==> src/rtl/jk_mod_counter.sv <==
// Modulo-N up/down/complement counter steered by JK-style j/k controls,
// with enable, sync clear, clamped parallel load and a registered wrap pulse.
module jk_mod_counter #(
  parameter int WIDTH  = 2,
  parameter int MODULO = 4
) (
  input  logic             clk,
  input  logic             rst,
  input  logic             en,
  input  logic             j,
  input  logic             k,
  input  logic             clr,
  input  logic             load,
  input  logic [WIDTH-1:0] load_val,
  output logic [WIDTH-1:0] count,
  output logic             tc
);

  if (MODULO < 2) begin : g_bad_mod
    $error("jk_mod_counter: MODULO must be at least 2");
  end
  if ((2 ** WIDTH) < MODULO) begin : g_bad_width
    $error("jk_mod_counter: WIDTH too small for MODULO");
  end

  localparam int MAXI = MODULO - 1;
  localparam logic [WIDTH:0]   MOD_E = MODULO[WIDTH:0];
  localparam logic [WIDTH-1:0] MAX_W = MAXI[WIDTH-1:0];

  logic [WIDTH-1:0] count_q, count_d;
  logic             tc_q, tc_d;

  logic             sel_clr, sel_load;
  logic             sel_up, sel_dn, sel_cp;
  logic [WIDTH:0]   up_e;
  logic             wrap_up, wrap_dn;

  // Mask lower-priority selects so the decoder sees a one-hot set
  assign sel_clr  = clr;
  assign sel_load = load & ~clr;
  assign sel_up   = en & ~clr & ~load & j & ~k;
  assign sel_dn   = en & ~clr & ~load & ~j & k;
  assign sel_cp   = en & ~clr & ~load & j & k;

  assign up_e    = {1'b0, count_q} + 1'b1;
  assign wrap_up = (up_e == MOD_E);
  assign wrap_dn = (count_q == '0);

  always_comb begin
    count_d = count_q;
    tc_d    = 1'b0;
    unique case (1'b1)
      sel_clr:  count_d = '0;
      sel_load: count_d = (load_val > MAX_W) ? MAX_W : load_val;
      sel_up: begin
        count_d = wrap_up ? '0 : up_e[WIDTH-1:0];
        tc_d    = wrap_up;
      end
      sel_dn: begin
        count_d = wrap_dn ? MAX_W : count_q - 1'b1;
        tc_d    = wrap_dn;
      end
      sel_cp:   count_d = MAX_W - count_q;
      default:  count_d = count_q;
    endcase
  end

  always_ff @(posedge clk or negedge rst) begin
    if (!rst) begin
      count_q <= '0;
      tc_q    <= 1'b0;
    end else begin
      count_q <= count_d;
      tc_q    <= tc_d;
    end
  end

  assign count = count_q;
  assign tc    = tc_q;

endmodule

==> config.mk <==
export PLATFORM = asap7
export DESIGN_NAME = jk_mod_counter
export DESIGN_NICKNAME = d
export VERILOG_FILES = /design/src/rtl/jk_mod_counter.sv
export SDC_FILE = /design/constraint.sdc
export NUM_CORES = 1
export LEC_CHECK = 0
export BUFFER_PORTS_ARGS = -buffer_cell BUFx2_ASAP7_75t_R
export CAP_MARGIN = 20
export CORE_AREA = 1 1 5.1 5.3
export CORNER = BC
export CTS_BUF_LIST = BUFx4_ASAP7_75t_R BUFx8_ASAP7_75t_R BUFx16f_ASAP7_75t_R
export DETAILED_ROUTE_END_ITERATION = 6
export DIE_AREA = 0 0 6.1 6.3
export GPL_ROUTABILITY_DRIVEN = 0
export MAX_ROUTING_LAYER = M5
export PLACE_DENSITY_LB_ADDON = 0.3
export SYNTH_ARGS = -nofsm -noshare
export SYNTH_HDL_FRONTEND = slang
export SYNTH_SLANG_ARGS = --single-unit
export TNS_END_PERCENT = 50
==> constraint.sdc <==
# times in ps, capacitances in fF
create_clock -name clk -period 180 [get_ports clk]
set_input_delay 9 -clock clk [delete_from_list [all_inputs] [get_ports clk]]
set_output_delay 9 -clock clk [all_outputs]
set_load 1 [all_outputs]
==> asap7_excerpts/config.mk <==
# From asap7/config.mk (excerpt)
# The design's config.mk overrides what is set with ?=.
export DONT_USE_CELLS          = *x1p*_ASAP7* *xp*_ASAP7*
export DONT_USE_CELLS          += SDF* ICG*
export MIN_ROUTING_LAYER       ?= M2
export MIN_CLK_ROUTING_LAYER   ?= M4
export MAX_ROUTING_LAYER       ?= M7
==> asap7_excerpts/tech.lef <==
# From asap7/lef/asap7_tech_1x_201209.lef (excerpt)
LAYER M1
  TYPE ROUTING ;
  DIRECTION VERTICAL ;
  PITCH 0.036 ;
  WIDTH 0.018 ;
END M1
LAYER M2
  TYPE ROUTING ;
  DIRECTION HORIZONTAL ;
  WIDTH 0.018 ;
  PITCH 0.045 0.036 ;
END M2
LAYER M3
  TYPE ROUTING ;
  DIRECTION VERTICAL ;
  PITCH 0.036 ;
  WIDTH 0.018 ;
END M3
LAYER M4
  TYPE ROUTING ;
  DIRECTION HORIZONTAL ;
  PITCH 0.048 ;
  WIDTH 0.024 ;
END M4
LAYER M5
  TYPE ROUTING ;
  DIRECTION VERTICAL ;
  PITCH 0.048 ;
  WIDTH 0.024 ;
END M5
LAYER M6
  TYPE ROUTING ;
  DIRECTION HORIZONTAL ;
  PITCH 0.064 ;
  WIDTH 0.032 ;
END M6
LAYER M7
  TYPE ROUTING ;
  DIRECTION VERTICAL ;
  PITCH 0.064 ;
  WIDTH 0.032 ;
  TYPE ROUTING ;
  DIRECTION VERTICAL ;
END M7
# From asap7/lef/asap7sc7p5t_28_R_1x_220121a.lef (excerpt)
SITE asap7sc7p5t
  CLASS CORE ;
  SIZE 0.054 BY 0.270 ;
END asap7sc7p5t
==> asap7_excerpts/setRC.tcl <==
# From asap7/setRC.tcl (excerpt)
# Resistance in kohm and capacitance in fF, per um of wire. Final timing uses extracted values instead.
set_layer_rc -layer M2 -resistance 4.62311E-02 -capacitance 1.84542E-01
set_layer_rc -layer M3 -resistance 3.63251E-02 -capacitance 1.53955E-01
set_layer_rc -layer M4 -resistance 2.03083E-02 -capacitance 1.89434E-01
set_layer_rc -layer M5 -resistance 1.93005E-02 -capacitance 1.71593E-01
set_layer_rc -layer M6 -resistance 1.18619E-02 -capacitance 1.76146E-01
set_layer_rc -layer M7 -resistance 1.25311E-02 -capacitance 1.47030E-01
set_wire_rc -signal -resistance 3.23151E-02 -capacitance 1.73323E-01
set_wire_rc -clock -resistance 5.13971E-02 -capacitance 1.44549E-01
==> asap7_excerpts/cells.lib <==
/* Parts of the Liberty data used for synthesis and timing (excerpt, values as in the source). It
   holds, for a selection of cell families, the type with the most instances after synthesis of run
   1. Some cells of the worst setup path after layout of run 1 are included. Some of that path's
   arcs have their delay table, with only the index points near the path's slews and loads. Where
   several tables fit an arc's edges, the slowest sets its delay; tables that set no delay on this
   path are left out. All files have the units and conditions of the first. Everything else is left
   out. */
/* asap7/lib/NLDM/asap7sc7p5t_INVBUF_RVT_FF_nldm_220122.lib.gz */
library (asap7sc7p5t_INVBUF_RVT_FF_nldm_211120) {
  delay_model : table_lookup;
  capacitive_load_unit (1,ff);
  leakage_power_unit : "1pW";
  time_unit : "1ps";
  voltage_unit : "1V";
  input_threshold_pct_fall : 50;
  input_threshold_pct_rise : 50;
  nom_temperature : 0;
  nom_voltage : 0.77;
  output_threshold_pct_fall : 50;
  output_threshold_pct_rise : 50;
  slew_lower_threshold_pct_fall : 10;
  slew_lower_threshold_pct_rise : 10;
  slew_upper_threshold_pct_fall : 90;
  slew_upper_threshold_pct_rise : 90;
  operating_conditions (PVT_0P77V_0C) {
    process : 1;
    temperature : 0;
    voltage : 0.77;
  }
  cell (INVx1_ASAP7_75t_R) {
    area : 0.04374;
    leakage_power () {
      value : 32.6162;
    }
    pin (Y) {
      direction : output;
      function : "!A";
    }
    pin (A) {
      direction : input;
      capacitance : 0.683716;
    }
  }
}
/* asap7/lib/NLDM/asap7sc7p5t_OA_RVT_FF_nldm_211120.lib.gz */
library (asap7sc7p5t_OA_RVT_FF_nldm_211120) {
  cell (OA21x2_ASAP7_75t_R) {
    area : 0.10206;
    leakage_power () {
      value : 118.393;
    }
    pin (Y) {
      direction : output;
      function : "(A1 * B) + (A2 * B)";
    }
    pin (A1) {
      direction : input;
      capacitance : 0.618357;
    }
    pin (A2) {
      direction : input;
      capacitance : 0.64849;
    }
    pin (B) {
      direction : input;
      capacitance : 0.636321;
    }
  }
}
/* asap7/lib/NLDM/asap7sc7p5t_SIMPLE_RVT_FF_nldm_211120.lib.gz */
library (asap7sc7p5t_SIMPLE_RVT_FF_nldm_250407) {
  lu_table_template (delay_template_7x7) {
    variable_1 : input_net_transition;
    variable_2 : total_output_net_capacitance;
  }
  cell (AND3x1_ASAP7_75t_R) {
    area : 0.08748;
    cell_leakage_power : 64.4823;
    leakage_power () {
      value : 64.4823;
    }
    pin (Y) {
      direction : output;
      function : "(A * B * C)";
      timing () {
        related_pin : "C";
        timing_sense : positive_unate;
        timing_type : combinational;
        cell_fall (delay_template_7x7) {
          index_1 ("5, 10, 20");
          index_2 ("0.72, 1.44");
          values ( \
            "11.4215, 13.3751", \
            "13.1027, 15.0537", \
            "15.9746, 17.9579" \
          );
        }
      }
    }
    pin (A) {
      direction : input;
      capacitance : 0.653322;
    }
    pin (B) {
      direction : input;
      capacitance : 0.612447;
    }
    pin (C) {
      direction : input;
      capacitance : 0.645417;
    }
  }
  cell (NOR2x1_ASAP7_75t_R) {
    area : 0.08748;
    pin (Y) {
      direction : output;
      function : "(!A * !B)";
      timing () {
        related_pin : "A";
        timing_sense : negative_unate;
        timing_type : combinational;
        cell_fall (delay_template_7x7) {
          index_1 ("40, 80");
          index_2 ("1.44, 2.88, 5.76");
          values ( \
            "16.8677, 21.8466, 29.9675", \
            "21.9238, 28.4973, 39.1519" \
          );
        }
      }
    }
    pin (A) {
      direction : input;
      capacitance : 1.08944;
    }
    pin (B) {
      direction : input;
      capacitance : 1.10419;
    }
  }
  cell (OR4x1_ASAP7_75t_R) {
    area : 0.10206;
    cell_leakage_power : 68.2901;
    leakage_power () {
      value : 68.2901;
    }
    pin (Y) {
      direction : output;
      function : "(A) + (B) + (C) + (D)";
    }
    pin (A) {
      direction : input;
      capacitance : 0.65693;
    }
    pin (B) {
      direction : input;
      capacitance : 0.613645;
    }
    pin (C) {
      direction : input;
      capacitance : 0.612334;
    }
    pin (D) {
      direction : input;
      capacitance : 0.630443;
    }
  }
  cell (OR4x2_ASAP7_75t_R) {
    area : 0.11664;
    pin (Y) {
      direction : output;
      function : "(A) + (B) + (C) + (D)";
      timing () {
        related_pin : "C";
        timing_sense : positive_unate;
        timing_type : combinational;
        cell_fall (delay_template_7x7) {
          index_1 ("5, 10");
          index_2 ("1.44, 2.88, 5.76");
          values ( \
            "31.1404, 34.4198, 39.6615", \
            "32.0426, 35.3186, 40.5636" \
          );
        }
      }
    }
    pin (A) {
      direction : input;
      capacitance : 0.656953;
    }
    pin (B) {
      direction : input;
      capacitance : 0.61397;
    }
    pin (C) {
      direction : input;
      capacitance : 0.611683;
    }
    pin (D) {
      direction : input;
      capacitance : 0.629715;
    }
  }
  cell (XNOR2x1_ASAP7_75t_R) {
    area : 0.17496;
    pin (Y) {
      direction : output;
      function : "(A * B) + (!A * !B)";
      timing () {
        related_pin : "B";
        timing_sense : positive_unate;
        timing_type : combinational;
        when : "A";
        cell_fall (delay_template_7x7) {
          index_1 ("10, 20, 40, 80");
          index_2 ("0.72, 1.44");
          values ( \
            "14.4769, 16.2106", \
            "17.4439, 19.1772", \
            "21.6984, 23.4853", \
            "27.6138, 29.4802" \
          );
        }
      }
    }
    pin (A) {
      direction : input;
      capacitance : 1.68122;
    }
    pin (B) {
      direction : input;
      capacitance : 1.69924;
    }
  }
}
/* asap7/lib/NLDM/asap7sc7p5t_SEQ_RVT_FF_nldm_220123.lib */
library (asap7sc7p5t_SEQ_RVT_FF_nldm_220123) {
  lu_table_template (delay_template_7x7) {
    variable_1 : input_net_transition;
    variable_2 : total_output_net_capacitance;
  }
  cell (DFFASRHQNx1_ASAP7_75t_R) {
    area : 0.37908;
    leakage_power () {
      value : 190.671;
    }
    pin (QN) {
      direction : output;
      function : "IQN";
      timing () {
        related_pin : "CLK";
        timing_sense : non_unate;
        timing_type : rising_edge;
        cell_rise (delay_template_7x7) {
          index_1 ("5, 10, 20");
          index_2 ("2.88, 5.76, 11.52");
          values ( \
            "46.3054, 55.9834, 72.4464", \
            "47.8334, 57.5094, 74.0094", \
            "50.5411, 60.2201, 76.7139" \
          );
        }
      }
    }
    pin (CLK) {
      direction : input;
      capacitance : 0.503152;
    }
    pin (D) {
      direction : input;
      capacitance : 0.623429;
    }
    pin (RESETN) {
      direction : input;
      capacitance : 0.802909;
    }
    pin (SETN) {
      direction : input;
      capacitance : 1.16446;
    }
    ff (IQN,IQNN) {
      clear : "!SETN";
      clocked_on : "CLK";
      next_state : "!D";
      preset : "!RESETN";
    }
  }
}
* Word level (Yosys, flattened, before mapping) *
Index checks and enable logic that the tools add are counted.
Widths: inputs -> output; s select.

storage, ports and cells
  bits in read-only memories = 0
  output and inout port bits = 3
  memory bits (writable) = 0
  memories = 0
  bits of input ports = 9
  logic and storage cells = 24
  flip-flop bits (word level) = 3
  bits in latches = 0

cells by class
  order comparisons = 0
  multiplexer cells = 4
  eq/ne operators = 1
  div/mod/pow operators = 0
  add/sub/neg operators = 3
  shift-type cells = 0
  multiply operators = 0
  bitwise gates (word level) = 12
  reductions and logical operators = 2

operator list
  operator             number
  $pmux 2 s5           1
  $and 1x1->1          8
  $reduce_bool 5->1    1
  $mux 2               2
  $not 1->1            4
  $add 2x1->3 const B  1
  $eq 3x3->1 const B   1
  $logic_not 2->1      1
  $pmux 1 s2           1
  $sub 2x1->2 const B  1
  $sub 2x2->2 const A  1

* Logic depth before layout (Yosys ltp) *
Gate-level depths: netlist of run 1.

  depth after elaboration = 6
  gate-level depth with buffers = 4
  mapped depth without buffers = 4

* Least setup slack after synthesis of run 1 *
No wires, ideal clock.

  path kind = reg2reg
  start point = reg count_q[0], in the netlist count[0]
  end point = reg count_q[1], in the netlist count[1]
  stages on the path, launching flop included = 5
  data arrival time = 131.2 ps
  setup slack = 42.7 ps
  data required time = 173.9 ps
  clock period less this slack = 137.3 ps
  setup time = 6.1 ps
  path buffers = 0
  cell sequence = DFFASRHQNx1 -> NOR2x1 -> XNOR2x1 -> AND3x1 -> OR4x2

between the ends
  word-level cells in the longest chain between the ends = 4
  elaborated cells on any way between the ends = 8
  those cells by class = add/sub (3); eq/ne (1); mux (3); reduce/logical (1)

RTL lines
  element                 RTL line  source
  from (decl)             30        logic [WIDTH-1:0] count_q, count_d;
  from (signal assigned)  73        count_q <= count_d;
  $add 2x1->3             45        assign up_e = {1'b0, count_q} + 1'b1;
  $eq 3x3->1              46        assign wrap_up = (up_e == MOD_E);
  $mux 2                  56        count_d = wrap_up ? '0 : up_e[WIDTH-1:0];
  $pmux 2 s5 *            52        unique case (1'b1)

Mark *: on every way between the ends. The rest lies on a longest branch, timed or not.
A chain may end at the register's enable or synchronous reset.

* Worst setup path in the final report of run 1 *
Ends and elaborated chain as after synthesis.

* The excerpt's cells in the synthesized netlist of run 1 *
cells by type
  cell             number  total area (sq um)
  INVx1            7       0.306
  DFFASRHQNx1      3       1.137
  OA21x2           3       0.306
  OR4x1            2       0.204
  AND3x1           2       0.175
  NOR2x1           2       0.175
  XNOR2x1          1       0.175
  OR4x2            1       0.117
  other types (9)  9       0.889
  all cells        30      3.485

* Slew, load and delay along the final worst setup path of run 1 *
With extracted wires. A load is pins plus wire; the timer also models wire resistance, so a delay can differ from the table's value at that load.

launch
  path kind = reg2reg
  clock arrival at the launching flip-flop = 32.5 ps

arc by arc
  cell         arc      edges       input wire delay (ps)  slew at the input (ps)  fanout  load (fF)  cell delay (ps)
  DFFASRHQNx1  CLK->QN  rise->rise  0.0                    7.1                     5       6.25       57.6
  NOR2x1       A->Y     rise->fall  1.0                    47.8                    1       1.73       18.9
  XNOR2x1      B->Y     fall->fall  0.1                    21.1                    1       0.73       17.7
  AND3x1       C->Y     fall->fall  0.1                    10.1                    1       0.79       13.3
  OR4x2        C->Y     fall->fall  0.1                    6.5                     1       0.83       30.0

at the end point
  data arrival time = 171.4 ps
  data required time = 208.2 ps
  setup slack = 36.8 ps

==> impl_metrics.json, run 1 <==
{
  "wire_per_inst_um": 0.8659,
  "switching_share_pct": 23.46,
  "netlist_instances": 30,
  "clk_pin_slew_ps": 7,
  "rsz0062_at_grt": "false",
  "stdcell_count": 82,
  "yosysTopAreaCell": "DFFASRHQNx1",
  "tns_ps": 0,
  "grt.overflow.total": 0,
  "dieArea_sq_um": 38.43,
  "dp_cells": 73,
  "cts.path.max_buffers": 2,
  "drv_slew": 0,
  "fin_crit_ps": 143.2,
  "nFillCells": 94,
  "first_pass_iters": 2,
  "area_growth_pct": 72.78,
  "fin_ws_ps": 36.76,
  "drv_cap": 0,
  "fin_util_pct": 36.71,
  "die_width_um": 6.100,
  "cp.required_ps": 208,
  "p_per_area_mw_per_mm2": 18360,
  "cts_resized": 0,
  "drt_iter0_drc": 3,
  "final_common_cell": "BUFx2",
  "final_cell_area_sq_um": 6.022,
  "timing.reg2reg.setup_slack_ps": 37,
  "p_int_uw": 84.62,
  "grt_first_pass_wirelength_um": 132,
  "drt-vias-per-instance": 4.195,
  "drc": 0,
  "synth_top_area_share_pct": 32.64,
  "final_antenna_net_count": 0,
  "hpwl_um": 61.90,
  "tritoncts": "built",
  "switchingPower_uw": 25.94,
  "tightest_slew_ps": 47.85,
  "finalNetCount": 62,
  "core_area_sq_um": 16.40,
  "grt_max_degree": 6,
  "cts.sinks": 3,
  "synth_seq_cells": 3,
  "seq_area_sq_um": 1.137,
  "clkPwrFrac_pct": 58.8,
  "crit_path_end_kind": "register",
  "irDropWorstVdd_v": 0.003366,
  "final.setup_skew_ps": 0.2146,
  "status": "completed",
  "n_antenna_cell": 0,
  "hp-class": "input port to register",
  "critical_path_class": "register to register",
  "grt_pass1_vias": 379,
  "min_from": "load_val[0]",
  "synth.yosys.warnings": 1,
  "insertion_delay_ps": 33,
  "multi_input_area_sq_um": 1.852,
  "critPathArrivalTime_ps": 171,
  "min_to": "count[0]$_DFFE_PN0P_",
  "pre_cts_ws_ps": 37.60,
  "cts_inserted_buffers": 3,
  "relSlewSlack_pct": 85.05,
  "vias": 344,
  "cp_max_fo": 5,
  "synth_area_leaders": "DFFASRHQNx1, INVx1, OA21x2",
  "hold_viol_final": 0,
  "synth_cell_type_count": 17,
  "p_seq_share_pct": 19.1,
  "p_leak_nw": 2.992,
  "hold_depth": 4,
  "comb_power_share_pct": 22.1,
  "setup_viol": 0,
  "grt.total_usage_pct": 3.605,
  "placed_area_sq_um": 5.249,
  "rr_startpoint": "count[0]$_DFFE_PN0P_",
  "htreeDepth": 1,
  "port_buffers": 11,
  "layout-drive-gt1-share_pct": 53.85,
  "r2r-end": "count[1]$_DFFE_PN0P_",
  "die_y_um": 6.300,
  "start_util_pct": 21.25,
  "row_count": 15,
  "syn_avg_cell_area_sq_um": 0.1162,
  "ioPinCount": 12,
  "seq_area_frac_synth_pct": 32.64,
  "root_buffer": "BUFx4",
  "setup.worst_path.start_class": "register",
  "wirelength_um": 71,
  "reg2regPathDepth": 4,
  "period_share_pct": 79.58,
  "final_cell_mix": "BUFx2, INVx1, BUFx4",
  "synthesis.area_sq_um": 3.485,
  "fmax_mhz": 6981
}
==> worst max-delay path: stages, from the launching register on <==
cell         delay, ps
DFFASRHQNx1         58
NOR2x1              19
XNOR2x1             18
AND3x1              13
OR4x2               30
==> metal layers <==
metal / wire length, um / track usage, % / vias up
M7: 0 / - / -
M1: - / - / 139
M6: 0 / - / 0
M5: 5 / 2.394 / 0
M3: 34 / 5.289 / 22
M4: 5 / 1.032 / 6
M2: 25 / 4.923 / 177
==> cell usage after synthesis, drive strengths merged <==
master and count:
NOR2 2, AND5 1, XNOR2 2, TIEHI 1
DFFASRHQN 3, OR4 3, AND3 2, OA21 3
NAND2 1, INV 9, AND4 2, AO32 1
==> layout make-up <==
| class | count | area share (%) |
|---|---|---|
| multi-input cells | 17 | 30.75 |
| repair buffers | 16 | 19.37 |
| flip-flops and latches | 3 | 18.89 |
| well taps | 30 | 14.53 |
| inverters | 9 | 7.506 |
| clock buffers | 4 | 6.780 |
| tie cells | 3 | 2.179 |
==> power groups by stage <==
| stage | clock network [mW] | logic, mW | registers (mW) |
|---|---|---|---|
| floorplan | 0 | 0.0136 | 0.0209 |
| global placement | 0 | 0.0223 | 0.0213 |
| detailed placement | 0 | 0.0223 | 0.0214 |
| CTS | 0.0653 | 0.0247 | 0.0211 |
| global route | 0.0668 | 0.0257 | 0.0214 |
| finish | 0.0651 | 0.0244 | 0.0211 |
==> worst max path at each step <==
stage,start,endpoint,slack (ps),cells past startpoint
final,count[0]$_DFFE_PN0P_,count[1]$_DFFE_PN0P_,37,4
after global routing,count[0]$_DFFE_PN0P_,count[1]$_DFFE_PN0P_,33,4
after CTS,count[0]$_DFFE_PN0P_,count[1]$_DFFE_PN0P_,37,4
after detailed placement,count[0]$_DFFE_PN0P_,count[1]$_DFFE_PN0P_,38,4
after global placement,count[0]$_DFFE_PN0P_,count[1]$_DFFE_PN0P_,38,4
after floorplan,count[0]$_DFFE_PN0P_,count[1]$_DFFE_PN0P_,43,4
==> stage by stage <==
| step | hold slack [ps] | total power [mW] |
|---|---|---|
| 6_report | 0.02535 | 0.1106 |
| 3_5_place_dp | 4.268 | 0.04366 |
| 3_3_place_gp | 4.153 | 0.04360 |
| 2_1_floorplan | -7.904 | 0.03457 |
| 5_1_grt | 0.5882 | 0.1139 |
| 4_1_cts | 0.1408 | 0.1112 |
==> registers in the layout, summed over array words and instances (netlist names) <==
register / cells
count: 2
tc: 1
==> repair_timing <==
item / 4_1_cts / 5_1_grt
hold buffers: 5 / 0
endpoints found under the hold margin: 4 / 0
setup buffers: 0 / 0
==> cells by family after synthesis <==
group,after synthesis,synth area share (%)
simple gates,11,31.38
buf+inv,9,12.97
compound gates,4,12.13
flops,3,32.64
xor+xnor,2,9.623
other cells,1,1.255
Note: power is estimated with default switching activity, not from simulation.
==> inputs of run 2 (changes only) <==
==> constraint.sdc (replaced) <==
# times in ps, capacitances in fF
create_clock -name clk -period 125 [get_ports clk]
set_input_delay 6.25 -clock clk [delete_from_list [all_inputs] [get_ports clk]]
set_output_delay 6.25 -clock clk [all_outputs]
set_load 1 [all_outputs]
==> impl_metrics.json, run 2 (synthesis results as in run 1) <==
{
  "placed_area_sq_um": 5.249,
  "grt_max_degree": 6,
  "pre_cts_ws_ps": -12.58,
  "critical_path_class": "register to register",
  "fin_util_pct": 38.22,
  "drt_iter0_drc": 0,
  "cts.path.max_buffers": 2,
  "n_antenna_cell": 0,
  "drt-m2-wl_um": 25,
  "cts.sinks": 3,
  "drt-vias-per-instance": 4.000,
  "tightest_slew_ps": 40.94,
  "cpLargestDelayFamily": "flip-flops",
  "cp_num_buf_inv": 2,
  "largest_reg_flops": 2,
  "final_antenna_net_count": 0,
  "max_stage_delay_ps": 54,
  "dieArea_sq_um": 38.43,
  "die_width_um": 6.100,
  "relSlewSlack_pct": 87.21,
  "fin_ws_ps": -8.870,
  "final_cell_area_sq_um": 6.269,
  "root_buffer": "BUFx4",
  "drv_cap": 0,
  "m4_length_um": 8,
  "setup_viol": 3,
  "fmax_mhz": 7470,
  "area_growth_pct": 79.90,
  "power.total_uw": 162.5,
  "die_y_um": 6.300,
  "slowest_stage": "DFFASRHQNx1",
  "routed-wl-m3_um": 35,
  "hp-class": "input port to asynchronous set/reset pin",
  "rsz0062_at_grt": "true",
  "drv_slew": 0,
  "grt_pass1_vias": 375,
  "violations": "setup timing",
  "final_cell_mix": "BUFx2, INVx1, BUFx4",
  "htreeDepth": 1,
  "tritoncts": "built",
  "crit_path_end_kind": "register",
  "insertion_delay_ps": 33,
  "cp.required_ps": 144,
  "hpwl_um": 59.40,
  "irDropWorstVdd_v": 0.004200,
  "core_area_sq_um": 16.40,
  "layout-drive-gt1-share_pct": 56.36,
  "clk_pin_slew_ps": 7,
  "status": "finished, violations left",
  "row_count": 15,
  "finalNetCount": 65,
  "period_share_pct": 107.1,
  "p_per_area_mw_per_mm2": 25920,
  "crit_chain": "BUFx3, OR4x1, INVx1, OA21x2",
  "p_leak_nw": 3.206,
  "ioPinCount": 12,
  "wirelength_um": 75,
  "hold_slack_ps": 0.5214,
  "hold_viol_final": 0,
  "fin_crit_ps": 133.9,
  "grt_first_pass_wirelength_um": 138,
  "critPathArrivalTime_ps": 153,
  "start_util_pct": 21.25,
  "wire_per_inst_um": 0.8824,
  "final.setup_skew_ps": 0.2531,
  "grt.total_usage_pct": 3.934,
  "grt.overflow.total": 0,
  "vias": 340,
  "setup.worst_path.start_class": "register",
  "drc": 0,
  "port_buffers": 11,
  "cp_max_fo": 3,
  "cts_inserted_buffers": 3,
  "final_common_cell": "BUFx2",
  "nFillCells": 93,
  "first_pass_iters": 1
}
-- run 2: layer usage --
metal  part of all wire (%)  track usage, %
M7                        0               -
M6                        0               -
M5                      6.7           2.829
M4                       11           1.720
M3                       47           5.614
M2                       33           4.840
-- run 2: power by group --
group          switching, mW  internal [mW]
combinational         0.0163         0.0226
sequential           0.00359         0.0263
clock                 0.0183         0.0754
total                 0.0382          0.124
-- run 2: metrics by stage --
stage / TNS [ps] / instances
6_report: -18.20 / 85
5_1_grt: -26.57 / 85
2_1_floorplan: -10.26 / 32
3_5_place_dp: -18.83 / 73
4_1_cts: -17.85 / 85
3_3_place_gp: -19.41 / 73
-- run 2: final timing paths --
| path | from | end | slack [ps] | cells after the start |
|---|---|---|---|---|
| worst min-delay path | rst | tc$_DFF_PN0_ | 0.5 | 4 |
| worst min register to register | count[1]$_DFFE_PN0P_ | tc$_DFF_PN0_ | 72 | 2 |
| worst max-delay path | count[0]$_DFFE_PN0P_ | tc$_DFF_PN0_ | -9 | 4 |
| max in group asynchronous | rst | count[0]$_DFFE_PN0P_ | 113 | 4 |
| worst max register to register | count[0]$_DFFE_PN0P_ | tc$_DFF_PN0_ | -9 | 4 |
| min in group clk | en | tc$_DFF_PN0_ | 4 | 3 |
-- run 2: tightest hold or removal path, cell delays in order --
cell	delay [ps]
BUFx2	10
BUFx2	11
BUFx2	11
BUFx2	14
-- run 2: repair_timing --
action | in CTS | in global routing
resized for setup | 0 | 1
hold buffers | 7 | 0
endpoints found under the hold margin | 4 | 0
pin swaps | 1 | 0
setup buffers | 1 | 0
setup endpoints to repair | 2 | 4
-- run 2: cell type report --
class / count / area [sq um] / area share, %
repair buffers: 19 / 1.414 / 22.56
multi-input cells: 17 / 1.852 / 29.53
clock buffers: 4 / 0.4082 / 6.512
well taps: 30 / 0.8748 / 13.95
tie cells: 3 / 0.1312 / 2.093
flip-flops and latches: 3 / 1.137 / 18.14
inverters: 9 / 0.4520 / 7.209
==> inputs of run 3 (changes only) <==
--- a/config.mk
+++ b/config.mk
@@ -14,7 +14,6 @@
 export DIE_AREA = 0 0 6.1 6.3
 export GPL_ROUTABILITY_DRIVEN = 0
 export MAX_ROUTING_LAYER = M5
-export PLACE_DENSITY_LB_ADDON = 0.3
 export SYNTH_ARGS = -nofsm -noshare
 export SYNTH_HDL_FRONTEND = slang
 export SYNTH_SLANG_ARGS = --single-unit
==> impl_metrics.json, run 3 (synthesis results as in run 1) <==
{
  "root_buffer": "BUFx4",
  "grt.overflow.total": 0,
  "pre_cts_ws_ps": -11.56,
  "cp_max_fo": 4,
  "largest_reg_flops": 2,
  "cts.path.max_buffers": 2,
  "rr_startpoint": "count[0]$_DFFE_PN0P_",
  "fin_util_pct": 38.84,
  "final_common_cell": "BUFx2",
  "p_per_area_mw_per_mm2": 26110,
  "multi_input_area_sq_um": 1.852,
  "final_antenna_net_count": 0,
  "final_cell_mix": "BUFx2, INVx1, BUFx4, BUFx3",
  "critical_path_class": "register to register",
  "tightest_slew_ps": 42.43,
  "m3_usage_pct": 5.533,
  "layout-drive-gt1-share_pct": 57.14,
  "hold_viol_final": 0,
  "core_area_sq_um": 16.40,
  "drv_cap": 0,
  "wirelength_um": 82,
  "wire_per_inst_um": 0.9535,
  "drc": 0,
  "period_share_pct": 108.4,
  "power.total_uw": 166.4,
  "hpwl_um": 63.20,
  "p_leak_nw": 3.337,
  "ioPinCount": 12,
  "stdcell_count": 86,
  "area_growth_pct": 82.83,
  "setup.worst_path.start_class": "register",
  "hold_slack_ps": 0.1397,
  "final.setup_skew_ps": 0.5997,
  "status": "finished, violations left",
  "grt_util_m4_pct": 3.211,
  "setup_viol": 4,
  "violations": "setup timing",
  "critPathArrivalTime_ps": 155,
  "grt_pass1_vias": 369,
  "rsz0062_at_grt": "true",
  "cp-startpoint": "count[0]$_DFFE_PN0P_",
  "die_y_um": 6.300,
  "critPathCapture": "tc$_DFF_PN0_",
  "crit_path_end_kind": "register",
  "dieArea_sq_um": 38.43,
  "tritoncts": "built",
  "busiest_layer": "M3",
  "die_width_um": 6.100,
  "hp-class": "input port to register",
  "nFillCells": 97,
  "htreeDepth": 1,
  "dp_cells": 74,
  "vias": 355,
  "port_buffers": 11,
  "row_count": 15,
  "cts_inserted_buffers": 3,
  "n_antenna_cell": 0,
  "fin_crit_ps": 135.5,
  "drt_iter0_drc": 0,
  "grt_max_degree": 6,
  "drv_slew": 0,
  "reg2regPathDepth": 4,
  "finalNetCount": 66,
  "fmax_mhz": 7382,
  "seq_area_sq_um": 1.137,
  "first_pass_iters": 1,
  "grt.total_usage_pct": 3.929,
  "clk_pin_slew_ps": 8,
  "r2r-end": "tc$_DFF_PN0_",
  "relSlewSlack_pct": 86.74,
  "start_util_pct": 21.25,
  "grt_use_m2_pct": 5.430,
  "insertion_delay_ps": 33,
  "grt_first_pass_wirelength_um": 141,
  "cp.required_ps": 144,
  "cts.sinks": 3,
  "fin_ws_ps": -10.47,
  "hold_depth": 3,
  "timing.reg2reg.setup_slack_ps": -10,
  "irDropWorstVdd_v": 0.005027,
  "drt-vias-per-instance": 4.128
}
[run 3: cell count changes in the layout (fill, tap and decap cells not counted), sizes merged]
cell,before,now
BUF,23,24
[run 3: routing by layer]
metal | vias up | wire length, um
M5 | 0 | 3
M3 | 22 | 38
M7 | - | 0
M4 | 8 | 12
M6 | 0 | 0
M2 | 177 | 27
M1 | 148 | -
[run 3: worst min-delay path by stage]
stage	from	endpoint	slack, ps
4_1_cts	load	count[0]$_DFFE_PN0P_	0.1
3_5_place_dp	rst	tc$_DFF_PN0_	2
2_1_floorplan	rst	count[0]$_DFFE_PN0P_	-11
6_report	load	count[0]$_DFFE_PN0P_	0.1
5_1_grt	load	count[0]$_DFFE_PN0P_	1
3_3_place_gp	rst	tc$_DFF_PN0_	2
[run 3: critical path, cell delays in order, from the launching register on]
cell and delay [ps]:
DFFASRHQNx1 55, BUFx3 22, OR4x1 22, INVx1 7
OA21x2 15
[run 3: report_power, final]
| group | internal (mW) | switching, mW |
|---|---|---|
| Combinational | 0.0246 | 0.0168 |
| Sequential | 0.0263 | 0.00373 |
| Clock | 0.0754 | 0.0195 |
[run 3: final cells by class]
| class | count | area share (%) |
|---|---|---|
| multi-input combinational | 17 | 29.06 |
| clock buffer | 4 | 6.407 |
| tap | 30 | 13.73 |
| inverter | 9 | 7.094 |
| timing repair buffer | 20 | 23.80 |
| sequential | 3 | 17.85 |
| tie | 3 | 2.059 |
[run 3: per-stage QoR]
stage	setup TNS (ps)	cell area (sq um)
global placement	-17.33	5.336
floorplan	-10.26	3.572
detailed placement	-19.38	5.336
global route	-43.70	6.371
CTS	-33.94	6.371
finish	-33.01	6.371
[run 3: timing repair]
action,CTS,global route
endpoints found under the setup margin,3,4
setup buffers,2,0
gates resized for setup,1,0
endpoints found under the hold margin,4,0
pin swaps,2,1
hold buffers,6,0
